**src/rtl/load_store_unit.sv**
```systemverilog
// Load/store unit: maps byte/half/word accesses onto a word-organised RAM,
// splitting word-crossing accesses into two sequential transactions when enabled.
module load_store_unit #(
    parameter int ADDR_W      = 32,
    parameter bit ALLOW_SPLIT = 1'b1
) (
    input  logic              clk,
    input  logic              rst,
    input  logic              req_valid,
    output logic              req_ready,
    input  logic              req_we,
    input  logic [2:0]        req_funct3,
    input  logic [ADDR_W-1:0] req_addr,
    input  logic [31:0]       req_wdata,
    output logic              rsp_valid,
    output logic [31:0]       rsp_rdata,
    output logic              rsp_fault,
    output logic              mem_req,
    output logic              mem_we,
    output logic [ADDR_W-3:0] mem_addr,
    output logic [3:0]        mem_be,
    output logic [31:0]       mem_wdata,
    input  logic [31:0]       mem_rdata,
    input  logic              mem_rvalid
);

    typedef enum logic [2:0] {
        S_IDLE,
        S_ISSUE0,
        S_WAIT0,
        S_ISSUE1,
        S_WAIT1,
        S_RESP
    } state_t;

    localparam logic [ADDR_W-3:0] WA_ONE = {{(ADDR_W-3){1'b0}}, 1'b1};

    state_t              r_state;
    state_t              w_next;
    logic                r_we;
    logic [2:0]          r_f3;
    logic [ADDR_W-1:0]   r_addr;
    logic [31:0]         r_wdata;
    logic                r_fault;
    logic [31:0]         r_word0;
    logic [31:0]         r_word1;

    logic                r_mem_req;
    logic                r_mem_we;
    logic [ADDR_W-3:0]   r_mem_addr;
    logic [3:0]          r_mem_be;
    logic [31:0]         r_mem_wdata;

    logic                w_idle;
    logic                w_accept;
    logic                w_we;
    logic [2:0]          w_f3;
    logic [ADDR_W-1:0]   w_addr;
    logic [31:0]         w_wdata;
    logic [1:0]          w_off;
    logic [2:0]          w_size;
    logic [3:0]          w_mask;
    logic                w_illegal;
    logic                w_cross;
    logic                w_fault;
    logic [7:0]          w_be64;
    logic [63:0]         w_wd64;
    logic [ADDR_W-3:0]   w_waddr0;
    logic [ADDR_W-3:0]   w_waddr1;

    logic                w_mreq;
    logic                w_mwe;
    logic [ADDR_W-3:0]   w_maddr;
    logic [3:0]          w_mbe;
    logic [31:0]         w_mwd;

    logic [31:0]         w_aligned;
    logic [31:0]         w_ext;

    // Geometry is computed from the live request in IDLE so the first
    // transaction can be registered on the accept edge; afterwards from the latch.
    assign w_idle   = (r_state == S_IDLE);
    assign w_accept = w_idle & req_valid;
    assign w_we     = w_idle ? req_we     : r_we;
    assign w_f3     = w_idle ? req_funct3 : r_f3;
    assign w_addr   = w_idle ? req_addr   : r_addr;
    assign w_wdata  = w_idle ? req_wdata  : r_wdata;
    assign w_off    = w_addr[1:0];

    always_comb begin
        w_illegal = 1'b0;
        w_size    = 3'd4;
        w_mask    = 4'b1111;
        case (w_f3)
            3'b000: begin w_size = 3'd1; w_mask = 4'b0001; end
            3'b001: begin w_size = 3'd2; w_mask = 4'b0011; end
            3'b010: begin w_size = 3'd4; w_mask = 4'b1111; end
            3'b100: begin w_size = 3'd1; w_mask = 4'b0001; w_illegal = w_we; end
            3'b101: begin w_size = 3'd2; w_mask = 4'b0011; w_illegal = w_we; end
            default: w_illegal = 1'b1;
        endcase
    end

    assign w_cross  = (({1'b0, w_off} + w_size) > 3'd4);
    assign w_fault  = w_illegal | (w_cross & ~ALLOW_SPLIT);
    assign w_be64   = {4'b0000, w_mask} << w_off;
    assign w_wd64   = {32'h0, w_wdata} << {w_off, 3'b000};
    assign w_waddr0 = w_addr[ADDR_W-1:2];
    assign w_waddr1 = w_waddr0 + WA_ONE;

    always_comb begin
        w_next  = r_state;
        w_mreq  = 1'b0;
        w_mwe   = 1'b0;
        w_maddr = '0;
        w_mbe   = '0;
        w_mwd   = '0;
        case (r_state)
            S_IDLE: begin
                if (req_valid) begin
                    if (w_fault) begin
                        w_next = S_RESP;
                    end else begin
                        w_next  = S_ISSUE0;
                        w_mreq  = 1'b1;
                        w_mwe   = w_we;
                        w_maddr = w_waddr0;
                        w_mbe   = w_be64[3:0];
                        w_mwd   = w_we ? w_wd64[31:0] : '0;
                    end
                end
            end
            S_ISSUE0, S_WAIT0: begin
                if ((r_state == S_ISSUE0 && w_we) || (r_state == S_WAIT0 && mem_rvalid)) begin
                    if (w_cross) begin
                        w_next  = S_ISSUE1;
                        w_mreq  = 1'b1;
                        w_mwe   = w_we;
                        w_maddr = w_waddr1;
                        w_mbe   = w_be64[7:4];
                        w_mwd   = w_we ? w_wd64[63:32] : '0;
                    end else begin
                        w_next = S_RESP;
                    end
                end else if (r_state == S_ISSUE0) begin
                    w_next = S_WAIT0;
                end
            end
            S_ISSUE1: w_next = w_we ? S_RESP : S_WAIT1;
            S_WAIT1: begin
                if (mem_rvalid) begin
                    w_next = S_RESP;
                end
            end
            S_RESP:  w_next = S_IDLE;
            default: w_next = S_IDLE;
        endcase
    end

    always_ff @(posedge clk or posedge rst) begin
        if (rst) begin
            r_state     <= S_IDLE;
            r_we        <= 1'b0;
            r_f3        <= '0;
            r_addr      <= '0;
            r_wdata     <= '0;
            r_fault     <= 1'b0;
            r_word0     <= '0;
            r_word1     <= '0;
            r_mem_req   <= 1'b0;
            r_mem_we    <= 1'b0;
            r_mem_addr  <= '0;
            r_mem_be    <= '0;
            r_mem_wdata <= '0;
        end else begin
            r_state     <= w_next;
            r_mem_req   <= w_mreq;
            r_mem_we    <= w_mwe;
            r_mem_addr  <= w_maddr;
            r_mem_be    <= w_mbe;
            r_mem_wdata <= w_mwd;
            if (w_accept) begin
                r_we    <= req_we;
                r_f3    <= req_funct3;
                r_addr  <= req_addr;
                r_wdata <= req_wdata;
                r_fault <= w_fault;
                r_word0 <= '0;
                r_word1 <= '0;
            end
            if (r_state == S_WAIT0 && mem_rvalid) begin
                r_word0 <= mem_rdata;
            end
            if (r_state == S_WAIT1 && mem_rvalid) begin
                r_word1 <= mem_rdata;
            end
        end
    end

    assign w_aligned = 32'({r_word1, r_word0} >> {r_addr[1:0], 3'b000});

    always_comb begin
        case (r_f3)
            3'b000:  w_ext = {{24{w_aligned[7]}}, w_aligned[7:0]};
            3'b001:  w_ext = {{16{w_aligned[15]}}, w_aligned[15:0]};
            3'b100:  w_ext = {24'h0, w_aligned[7:0]};
            3'b101:  w_ext = {16'h0, w_aligned[15:0]};
            default: w_ext = w_aligned;
        endcase
    end

    assign req_ready = w_idle;
    assign rsp_valid = (r_state == S_RESP);
    assign rsp_fault = (r_state == S_RESP) & r_fault;
    assign rsp_rdata = ((r_state == S_RESP) && !r_we && !r_fault) ? w_ext : '0;

    assign mem_req   = r_mem_req;
    assign mem_we    = r_mem_we;
    assign mem_addr  = r_mem_addr;
    assign mem_be    = r_mem_be;
    assign mem_wdata = r_mem_wdata;

endmodule

```
**config.mk**
```make
export PLATFORM = ihp-sg13g2
export DESIGN_NAME = load_store_unit
export DESIGN_NICKNAME = d
export VERILOG_FILES = /design/src/rtl/load_store_unit.sv
export SDC_FILE = /design/constraint.sdc
export NUM_CORES = 1
export LEC_CHECK = 0
export BUFFER_PORTS_ARGS = -buffer_cell sg13g2_buf_1
export CAP_MARGIN = 0
export CORE_ASPECT_RATIO = 0.75
export CORE_UTILIZATION = 38
export CTS_CLUSTER_DIAMETER = 150
export CTS_CLUSTER_SIZE = 5
export DETAILED_ROUTE_END_ITERATION = 16
export PLACE_DENSITY = 0.63
export SETUP_SLACK_MARGIN = 0.02
export SYNTH_ARGS = -nofsm -noshare
export SYNTH_HDL_FRONTEND = slang
export SYNTH_SLANG_ARGS = --single-unit
```
**constraint.sdc**
```tcl
create_clock -name clk -period 8.4 [get_ports clk]
set_clock_uncertainty 0.05 [all_clocks]
set_input_delay 1.68 -clock clk [delete_from_list [all_inputs] [get_ports clk]]
set_output_delay 1.68 -clock clk [all_outputs]
set_load 0.005 [all_outputs]
```
* Word-level counts from Yosys, hierarchy flattened
Cells that the tools add are included.
** Operators by class
- $add $sub $neg :: 2
- Multipliers :: 0
- Divide/modulo/power cells :: 0
- Order comparisons :: 1
- Equality and inequality tests :: 15
- Shift operators :: 3
- Mux-type cells :: 47
- Bitwise gates (word level) :: 2
- Reductions and logical operators :: 19
** Operators by type and width (number)
- 32-bit 2-to-1 mux :: 12
- 32-bit one-hot mux with 4 select lines :: 1
- 30-bit 2-to-1 mux :: 4
- 32-bit one-hot mux with 2 select lines :: 1
- 32-bit by 5-bit << shifter with 64-bit output :: 1
- 64-bit by 5-bit >> shifter with 32-bit output :: 1
- 30-bit one-hot mux with 2 select lines :: 1
- 30-bit by 1-bit adder with 30-bit output, second input constant :: 1
- 3-bit 2-to-1 mux :: 7
- 3-bit equality test, second input constant :: 6
- 4-bit 2-to-1 mux :: 4
- 4-bit one-hot mux with 2 select lines :: 2
- 3-bit one-hot mux with 4 select lines :: 1
- 1-bit 2-to-1 mux :: 10
- 3-bit by 1-bit equality test with 1-bit output, second input constant :: 3
- 3-bit by 2-bit equality test with 1-bit output, second input constant :: 3
- 3-bit zero test :: 3
- 2-bit OR reduction :: 4
- 4-bit by 2-bit << shifter with 8-bit output :: 1
- 1-bit one-hot mux with 2 select lines :: 3
- 3-bit one-hot mux with 2 select lines :: 1
- 1-bit logical AND :: 5
- 2-bit inequality test, second input constant :: 2
- 2-bit nonzero test :: 2
- other kinds (8) :: 10
** Word-level totals
- Register bits :: 204
- Bits in latches :: 0
- Bits in writable memories :: 0
- Bits in read-only memories :: 0
- Input port bits :: 104
- Output and inout bits :: 103
- Logic and storage cells :: 102
- Memories kept :: 0

* Longest topological paths before layout
Gate-level depths: netlist (run 1).
- Depth in word-level cells :: 10
- Depth in mapped cells :: 11
- Mapped depth without buffers :: 7

* Worst setup path before layout (run 1)
No wires, ideal clock.
- Kind :: input -> register
- Start point :: input req_addr[3]
- End point :: register r_mem_addr[23], in the netlist mem_addr[23]
- Library setup time :: 0.128 ns
- Arrival :: 2.684 ns
- Data required time :: 8.222 ns
- Slack :: 5.539 ns
- Cell stages on the path :: 9
- Path buffers :: 3
- Cells stage by stage :: buf_2 nand3_1 or4_1 buf_4 a22oi_1 buf_8 nand4_1 xor2_1 o21ai_1
** Between the ends
- Cells in the longest elaborated chain, start to end :: 5
** RTL lines
- start, declared :: RTL line 13 : input logic [ADDR_W-1:0] req_addr,
- 32-bit 2-to-1 mux :: RTL line 86 : assign w_addr = w_idle ? req_addr : r_addr;
- 30-bit by 1-bit adder with 30-bit output :: RTL line 109 : assign w_waddr1 = w_waddr0 + WA_ONE;
- 30-bit 2-to-1 mux :: RTL line 135 : if (w_cross) begin
- 30-bit 2-to-1 mux :: RTL line 134 : if ((r_state == S_ISSUE0 && w_we) || (r_state == S_WAIT0 && mem_rvalid)) begin
- 30-bit one-hot mux with 2 select lines :: RTL line 118 : case (r_state)
- via w_maddr[23] :: RTL line 73 : logic [ADDR_W-3:0] w_maddr;
- end signal, assigned :: RTL line 179 : r_mem_addr <= w_maddr;
- end, declared :: RTL line 50 : logic [ADDR_W-3:0] r_mem_addr;
The timed path passes the listed nets, and every way through them passes these cells.
A chain may end at the register's enable or synchronous reset.

* Worst setup path after layout (run 1)
- Start point :: register r_addr[0]
- End point :: output rsp_rdata[30]
** Between the ends
- Cells in the longest elaborated chain, start to end :: 3
** RTL lines
- start, declared :: RTL line 42 : logic [ADDR_W-1:0] r_addr;
- start signal, assigned :: RTL line 185 : r_addr <= req_addr;
- 64-bit by 5-bit >> shifter with 32-bit output :: RTL line 200 : assign w_aligned = 32'({r_word1, r_word0} >> {r_addr[1:0], 3'b000});
- 32-bit one-hot mux with 4 select lines :: RTL line 203 : case (r_f3)
- 32-bit 2-to-1 mux :: RTL line 215 : assign rsp_rdata = ((r_state == S_RESP) && !r_we && !r_fault) ? w_ext : '0;
- end, declared :: RTL line 16 : output logic [31:0] rsp_rdata,
No other way between the ends.

==> impl_metrics.yaml, run 1 <==
timing:
  slew_headroom_pct: 83.8
  post-route-period-util_pct: 44.7
  setup_tns_ns: 0
  rsz0062_at_grt: "no"
  hold_viol_final: 0
  slew_viol_final: 0
  layout_setup_ws_ns: 4.64
  fmax_ghz: 0.266
  drv_fanout: 1
  finalCriticalPeriod_ns: 3.76
  worstMarginPinSlew_ns: 0.406
  fin_hold_ws_ns: 0.245
  setup_viol: 0
setup_path:
  rr_worst_depth: 10
  r2r_end: "mem_addr[28]$_DFF_PP0_"
  worst_setup_path_start_kind: "flop"
  worstSetupPathType: "reg2out"
  rrSetupSlack_ns: 6.20
  critPathArrivalTime_ns: 2.03
  cp_max_fo: 8
  cp.required_ns: 6.67
  timing.rr.start: "r_state[0]$_DFFE_PP0P_"
  cp-end-kind: "output port"
clock_tree:
  numCtsBuffers: 49
  cts_tree: "built"
  clockBufferDepth: 3
  postCtsSetupRepairBufs: 0
  clk_pin_slew_ns: 0.03
  cts_root_buffer: "buf_8"
  clock_sinks: 196
  holdBufCountCts: 0
  cts_resized: 0
  htreeDepth: 5
  clock_latency_ns: 0.37
global_routing:
  grt_pass1_vias: 9917
  grt_pass1_wl_um: 70700
  gr-total-overflow: 0
  grt_use_total_pct: 8.62
  grt_max_degree: 17
  antenna_found_initial: 0
floorplanning:
  num_tap_cells: 0
  rows: 52
  initial_core_util_pct: 38.5
  die_x_um: 300
  die_h_um: 234
  die_area_sq_um: 70300
  core_area_sq_um: 52100
  io-pin-count: 207
routing:
  route.detailed.drc: 0
  wl_metal3_um: 22100
  drtIter0Drc: 627
  metal2Wirelength_um: 23400
  vias: 9614
  metal4_length_um: 1320
  viasPerCell: 6.50
  ant_nets: 0
  dr.pass1.iters: 5
  drt_wl_total_um: 46800
  wl_per_cell_um: 31.7
synth:
  syn-num-nets: 1277
  yosys.area.top_type: "dfrbpq_1"
  synth_top_cell_area_share_pct: 47.9
  ys_ff_latch: 196
  synth.distinct_cells: 33
  synthCells: 1173
  seq_area_frac_synth_pct: 47.9
  synth.area.top_cells: "dfrbpq_1 48%, mux2_1 9.6%, o21ai_1 7.2%"
  ys_warn_count: 1
  netlist_area_sq_um: 20100
  synthesis.area_per_instance_sq_um: 17.1
placement:
  place_hpwl_um: 37500
  io_buffers: 206
  place_inst: 1425
  pre_cts_slack_ns: 4.92
  place_congestion: 0.494
pwr:
  p_sw_mw: 1.16
  p_int_mw: 2.93
  power_frac_comb_pct: 32.2
  pwr-share-clk_pct: 21.2
  switching_share_pct: 28.3
  p_leak_nw: 1920
  ir_drop_v: 0.00583
  p_seq_share_pct: 46.6
  powerDensity_nw_per_um2: 175
cells_and_area:
  nets: 1580
  fill_cells: 3122
  syn_to_final_growth_pct: 16.2
  drive_gt1_share_pct: 3.52
  final_cells: 1478
  postLayoutCoreUtil_pct: 44.8
  n_antenna_cell: 0
worst_hold_path:
  hold_depth: 2
  hold_end: "r_word0[4]$_DFFE_PP0P_"
  hp-start: "r_word0[4]$_DFFE_PP0P_"
  hold_path_class: "reg2reg"
run:
  drv_cap: 0
status:
  status: "finished, violations left"
  violations: "max-fanout violations"
[layout make-up]
type	instances	area, sq um	share of cell area [%]
clock inverters	4	21.8	0.0934
clock buffers	49	1500	6.45
inverters	55	305	1.31
flip-flops and latches	196	9600	41.2
repair buffers	353	2560	11.0
multi-input cells	821	9320	40.0
[cell families after synthesis]
family / synth area share (%)
flip-flops: 47.9
AO/OA/AOI/OAI: 12.8
buffers and inverters: 5.66
multiplexers: 15.7
XOR/XNOR: 1.74
AND/OR/NAND/NOR: 16.3
[how the worst max path moves through the flow]
stage,start,to,slack [ns],cells after the start
4_1_cts,r_addr[0]$_DFFE_PP0P_,rsp_rdata[30],4.62,8
5_1_grt,r_addr[0]$_DFFE_PP0P_,rsp_rdata[30],4.49,8
3_3_place_gp,req_funct3[2],mem_addr[25]$_DFF_PP0_,5.02,11
6_report,r_addr[0]$_DFFE_PP0P_,rsp_rdata[30],4.64,8
2_1_floorplan,rst,mem_addr[0]$_DFF_PP0_,3.14,1
3_5_place_dp,req_funct3[2],mem_addr[28]$_DFF_PP0_,4.92,11
[registers in the layout (all words and copies together) (netlist names), 4 cells and up]
register and flops:
r_word1 24, r_addr 32, mem_wdata 32, mem_be 4, mem_addr 30, r_word0 32
r_wdata 32
[power groups by stage]
| stage | Combinational (mW) | Sequential (mW) | Clock, mW |
|---|---|---|---|
| after floorplan | 1.02 | 1.86 | 0 |
| after CTS | 1.32 | 1.90 | 0.874 |
| after global placement | 1.29 | 1.91 | 0 |
| after global routing | 1.45 | 1.93 | 0.912 |
| final | 1.32 | 1.90 | 0.866 |
| after detailed placement | 1.31 | 1.91 | 0 |
[critical path: stages (launching register included)]
cell	delay, ns
dfrbpq_1	0.30
buf_1	0.35
mux4_1	0.33
and2_1	0.09
a21oi_1	0.06
or3_1	0.15
buf_1	0.18
a21oi_1	0.10
buf_1	0.09
[through the flow]
step	power (mW)	instance area (sq um)
2_1_floorplan	2.87	20100
6_report	4.09	23300
3_5_place_dp	3.22	21800
4_1_cts	4.09	23300
5_1_grt	4.29	23300
3_3_place_gp	3.20	21800
[Yosys cell counts]
| cell | count |
|---|---|
| and4_1 | 3 |
| or3_1 | 3 |
| nand4_1 | 18 |
| nor4_1 | 4 |
| or2_1 | 4 |
| nand3_1 | 70 |
| inv_1 | 54 |
| inv_4 | 1 |
| nor3_1 | 7 |
| nand3b_1 | 10 |
| nand2b_1 | 8 |
| buf_4 | 2 |
| o21ai_1 | 160 |
| a221oi_1 | 5 |
| nor2_2 | 1 |
| mux2_1 | 106 |
| a22oi_1 | 24 |
| buf_1 | 69 |
| buf_2 | 28 |
| or4_1 | 2 |
| dfrbpq_1 | 196 |
| mux4_1 | 32 |
| and3_1 | 1 |
| and2_1 | 9 |
| xor2_1 | 12 |
| nand2_1 | 188 |
| a21oi_1 | 75 |
| xnor2_1 | 12 |
| buf_8 | 2 |
| nor2_1 | 22 |
| nor2b_1 | 36 |
| a21o_1 | 8 |
| nor4_2 | 1 |
[per-layer routing]
| metal | up-vias | track usage (%) | share of wire, % |
|---|---|---|---|
| Metal5 | - | 0 | 0.13 |
| Metal4 | 10 | 0.140 | 2.8 |
| Metal1 | 4885 | - | - |
| Metal3 | 238 | 14.8 | 47 |
| Metal2 | 4481 | 20.0 | 50 |
[cell usage in the layout (no fill, tap or decap), drive strengths merged]
cell	n
mux4	32
a21oi	75
buf	402
nand2	188
nand4	18
o21ai	160
and4	3
or2	4
a221oi	5
mux2	106
nor2	23
or4	2
a21o	8
and3	1
nor2b	36
and2	9
or3	3
inv	59
dfrbpq	196
xor2	12
xnor2	12
nand3	70
nor4	5
a22oi	24
nor3	7
nand2b	8
nand3b	10
No activity file was read; power rests on OpenSTA's default activity.
==> run 2, diff against run 1 <==
Clock period 8.4 ns to 3.7 ns, I/O delays scaled along.
==> impl_metrics.yaml, run 2 (synthesized netlist as in run 1, its figures left out) <==
clock_tree:
  cts_resized: 0
  numCtsBuffers: 49
  clockBufferDepth: 3
  postCtsSetupRepairBufs: 0
  cts_tree: "built"
  clock_sinks: 196
  htreeDepth: 5
  holdBufCountCts: 0
  clk_pin_slew_ns: 0.03
  cts_root_buffer: "buf_8"
  clock_latency_ns: 0.39
routing:
  metal4_length_um: 1380
  drtIter0Drc: 590
  vias: 9652
  wl_metal3_um: 22100
  metal2Wirelength_um: 23100
  wl_per_cell_um: 31.7
  ant_nets: 0
  route.detailed.drc: 0
  drt_wl_total_um: 46800
  dr.pass1.iters: 5
  viasPerCell: 6.54
floorplanning:
  io-pin-count: 207
  die_h_um: 234
  num_tap_cells: 0
  initial_core_util_pct: 38.5
  core_area_sq_um: 52100
  die_x_um: 300
  rows: 52
  die_area_sq_um: 70300
worst_hold_path:
  hold_path_class: "reg2reg"
timing:
  hold_viol_final: 0
  setup_viol: 0
  rsz0062_at_grt: "no"
  slew_headroom_pct: 79.5
  setup_tns_ns: 0
  finalCriticalPeriod_ns: 2.83
  fin_hold_ws_ns: 0.246
  slew_viol_final: 0
  fmax_ghz: 0.353
  post-route-period-util_pct: 76.5
  drv_fanout: 1
  layout_setup_ws_ns: 0.869
  worstMarginPinSlew_ns: 0.513
setup_path:
  cp-startpoint: "r_addr[0]$_DFFE_PP0P_"
  cp_max_fo: 8
  cp.required_ns: 2.91
  r2r_end: "mem_wdata[6]$_DFF_PP0_"
  worst_setup_path_start_kind: "flop"
  timing.rr.start: "r_state[1]$_DFFE_PP0P_"
  worstSetupPathType: "reg2out"
  endpoint: "rsp_rdata[8]"
  cp-end-kind: "output port"
  rr_worst_depth: 12
  rrSetupSlack_ns: 1.36
  critPathArrivalTime_ns: 2.04
cells_and_area:
  fin_area_sq_um: 23300
  fill_cells: 3110
  final_cells: 1476
  postLayoutCoreUtil_pct: 44.7
  final_common_cell: "buf_1"
  syn_to_final_growth_pct: 16.2
  nets: 1578
  layout_common_cells: "349 x buf_1, 196 x dfrbpq_1, 188 x nand2_1"
  drive_gt1_share_pct: 3.73
  multi_input_area_sq_um: 9320
  seq_area_sq_um: 9600
  n_antenna_cell: 0
global_routing:
  grt_max_degree: 17
  gr-total-overflow: 0
  grt_pass1_vias: 9907
  use_metal3_pct: 14.9
  grt_use_total_pct: 8.60
  grt_pass1_wl_um: 70700
  busiest_layer: "Metal2"
  grt_util_metal2_pct: 19.8
  metal4_usage_pct: 0.0790
  antenna_found_initial: 0
placement:
  io_buffers: 206
  place_congestion: 0.519
  place_inst: 1423
  place_area_sq_um: 21800
  pre_cts_slack_ns: 1.15
  place_hpwl_um: 37600
pwr:
  ir_drop_v: 0.00422
  p_leak_nw: 1920
  powerDensity_nw_per_um2: 398
  total_power_mw: 9.28
status:
  status: "finished, violations left"
  violations: "max-fanout violations"
run:
  drv_cap: 0
-- run 2: cell types whose count changed in the layout (fill, tap and decap cells not counted) --
cell and delta:
buf_1 -4, buf_2 +2, inv_1 -1, inv_2 +1
-- run 2: worst max-delay path: stages (launching register included) --
cell,delay [ns]
dfrbpq_1,0.27
buf_1,0.26
buf_2,0.24
buf_1,0.35
mux4_1,0.32
nand2_1,0.05
a21oi_1,0.08
buf_1,0.10
-- run 2: metal layers --
metal / vias up / share of wire (%)
Metal1: 4896 / -
Metal2: 4495 / 49
Metal3: 242 / 47
Metal4: 19 / 3.0
Metal5: - / 0.54
-- run 2: report_power, final --
| group | total, mW | switching, mW | internal [mW] |
|---|---|---|---|
| registers | 4.32 | 0.397 | 3.92 |
| clock network | 1.96 | 0.666 | 1.29 |
| logic | 3.00 | 1.56 | 1.44 |
| total | 9.28 | 2.63 | 6.65 |
-- run 2: final cells by class --
type,instances,share of cell area [%]
Timing Repair Buffer,351,10.9
Clock inverter,4,0.0934
Clock buffer,49,6.45
Multi-Input combinational cell,821,40.0
Sequential cell,196,41.2
Inverter,55,1.32
-- run 2: how the worst min path moves through the flow --
| stage | cells after the start | start | slack (ns) | endpoint |
|---|---|---|---|---|
| final | 2 | r_word0[4]$_DFFE_PP0P_ | 0.25 | r_word0[4]$_DFFE_PP0P_ |
| after global routing | 2 | r_word0[4]$_DFFE_PP0P_ | 0.27 | r_word0[4]$_DFFE_PP0P_ |
| after CTS | 2 | r_word0[4]$_DFFE_PP0P_ | 0.24 | r_word0[4]$_DFFE_PP0P_ |
| after detailed placement | 2 | r_word0[4]$_DFFE_PP0P_ | 0.24 | r_word0[4]$_DFFE_PP0P_ |
| after global placement | 2 | r_word0[3]$_DFFE_PP0P_ | 0.23 | r_word0[3]$_DFFE_PP0P_ |
| after floorplan | 2 | r_word0[0]$_DFFE_PP0P_ | 0.22 | r_word0[0]$_DFFE_PP0P_ |
==> run 3, diff against run 2 <==
Settings changed: PLACE_DENSITY 0.63 to 0.65.
Clock period 3.7 ns to 2.55 ns, I/O delays scaled along.
==> impl_metrics.yaml, run 3 (synthesized netlist as in run 1, its figures left out) <==
status:
  status: "finished, violations left"
  violations: "max-fanout violations"
pwr:
  switching_share_pct: 28.3
  p_int_mw: 9.66
  p_seq_share_pct: 46.5
  pwr-share-clk_pct: 21.1
  power_frac_comb_pct: 32.4
  powerDensity_nw_per_um2: 576
  p_sw_mw: 3.82
  p_leak_nw: 1930
  ir_drop_v: 0.0150
global_routing:
  grt_pass1_wl_um: 70300
  grt_use_total_pct: 8.60
  gr-total-overflow: 0
  grt_max_degree: 17
  grt_pass1_vias: 9864
  antenna_found_initial: 0
timing:
  setup_tns_ns: 0
  finalCriticalPeriod_ns: 2.39
  setup_viol: 0
  slew_viol_final: 0
  drv_fanout: 1
  rsz0062_at_grt: "no"
  hold_viol_final: 0
  slew_headroom_pct: 83.8
  post-route-period-util_pct: 93.8
  worstMarginPinSlew_ns: 0.406
  fmax_ghz: 0.418
clock_tree:
  cts_root_buffer: "buf_8"
  cts_tree: "built"
  cts_resized: 0
  clk_pin_slew_ns: 0.03
  postCtsSetupRepairBufs: 0
  numCtsBuffers: 49
  clock_sinks: 196
  holdBufCountCts: 0
  clock_latency_ns: 0.38
  htreeDepth: 5
  clockBufferDepth: 3
cells_and_area:
  syn_to_final_growth_pct: 16.8
  drive_gt1_share_pct: 4.16
  multi_input_area_sq_um: 9320
  nets: 1591
  final_common_cell: "buf_1"
  final_cells: 1489
  seq_area_sq_um: 9600
  n_antenna_cell: 0
  fill_cells: 3059
  layout_common_cells: "355 x buf_1, 196 x dfrbpq_1, 188 x nand2_1"
setup_path:
  critPathArrivalTime_ns: 1.83
  cp_max_fo: 8
  worst_setup_path_start_kind: "flop"
  cp.required_ns: 1.99
  slowest_stage: "buf_1"
  cp_common_cell: "buf_1"
  crit_chain: "buf_1 > buf_1 > mux4_1 > nand2_1 > a21oi_1 > buf_1"
  cpPeakStageDelay_ns: 0.34
  worstSetupPathType: "reg2out"
  cp-end-kind: "output port"
placement:
  place_congestion: 0.510
  io_buffers: 206
  place_hpwl_um: 37500
  place_inst: 1436
routing:
  dr.pass1.iters: 4
  drtIter0Drc: 574
  wl_per_cell_um: 31.4
  metal4_length_um: 1130
  metal2Wirelength_um: 23600
  drt_wl_total_um: 46700
  wl_metal3_um: 22000
  viasPerCell: 6.46
  ant_nets: 0
  highest_layer: "Metal4"
  vias: 9622
  route.detailed.drc: 0
floorplanning:
  rows: 52
  io-pin-count: 207
  initial_core_util_pct: 38.5
  die_h_um: 234
  num_tap_cells: 0
  die_area_sq_um: 70300
  core_area_sq_um: 52100
  die_x_um: 300
run:
  drv_cap: 0
worst_hold_path:
  hold_path_class: "reg2reg"
## run 3: changes by cell type in the layout (fill, tap and decap cells not counted)
cell / change
buf_1: +6
buf_2: +6
buf_4: +1
## run 3: final cells by class
cell class                 count  area share, %
timing repair buffer         364           11.4
multi-input combinational    821           39.8
sequential                   196           41.0
inverter                      55           1.31
clock inverter                 4         0.0930
clock buffer                  49           6.42
## run 3: power by group through the flow
| stage | combinational, mW | clock [mW] | sequential, mW |
|---|---|---|---|
| finish | 4.37 | 2.84 | 6.28 |
| global route | 4.76 | 3.01 | 6.37 |
| CTS | 4.35 | 2.87 | 6.27 |
| detailed placement | 4.32 | 0 | 6.31 |
| global placement | 4.26 | 0 | 6.28 |
| floorplan | 3.36 | 0 | 6.08 |
## run 3: stage by stage
step / power (mW) / hold slack (ns) / utilization [%] / setup slack [ns] / area [sq um]
final: 13.5 / 0.242 / 45.0 / 0.159 / 23400
after global routing: 14.1 / 0.210 / 45.0 / 0.0641 / 23400
after detailed placement: 10.6 / 0.236 / 42.0 / 0.523 / 21900
after CTS: 13.5 / 0.211 / 45.0 / 0.143 / 23400
after global placement: 10.5 / 0.233 / 42.0 / 0.550 / 21900
after floorplan: 9.44 / 0.216 / - / 0.0941 / 20100
## run 3: worst max-delay path, delay by kind of cell, from the launching register on
kind / cells / cell delay, ns
DFF: 1 / 0.29
AOI/OAI and AO/OA: 1 / 0.07
and+or+nand+nor: 1 / 0.06
buffers and inverters: 3 / 0.69
muxes: 1 / 0.34
## run 3: per-layer routing
| layer | vias up | track usage (%) |
|---|---|---|
| Metal3 | 213 | 14.6 |
| Metal2 | 4502 | 20.1 |
| Metal5 | - | 0 |
| Metal4 | 0 | 0.146 |
| Metal1 | 4907 | - |
## run 3: path summary, 6_finish.rpt
path	to	slack, ns	start	depth (start not counted)
setup reg to reg	mem_wdata[9]$_DFF_PP0_	0.50	r_state[0]$_DFFE_PP0P_	8
hold / removal	r_word0[1]$_DFFE_PP0P_	0.24	r_word0[1]$_DFFE_PP0P_	2
min in group asynchronous	mem_be[0]$_DFF_PP0_	0.53	rst	3
max in group asynchronous	r_word1[10]$_DFFE_PP0P_	1.33	rst	5
setup / recovery	rsp_rdata[30]	0.16	r_addr[0]$_DFFE_PP0P_	6
hold reg to reg	r_word0[1]$_DFFE_PP0P_	0.24	r_word0[1]$_DFFE_PP0P_	2
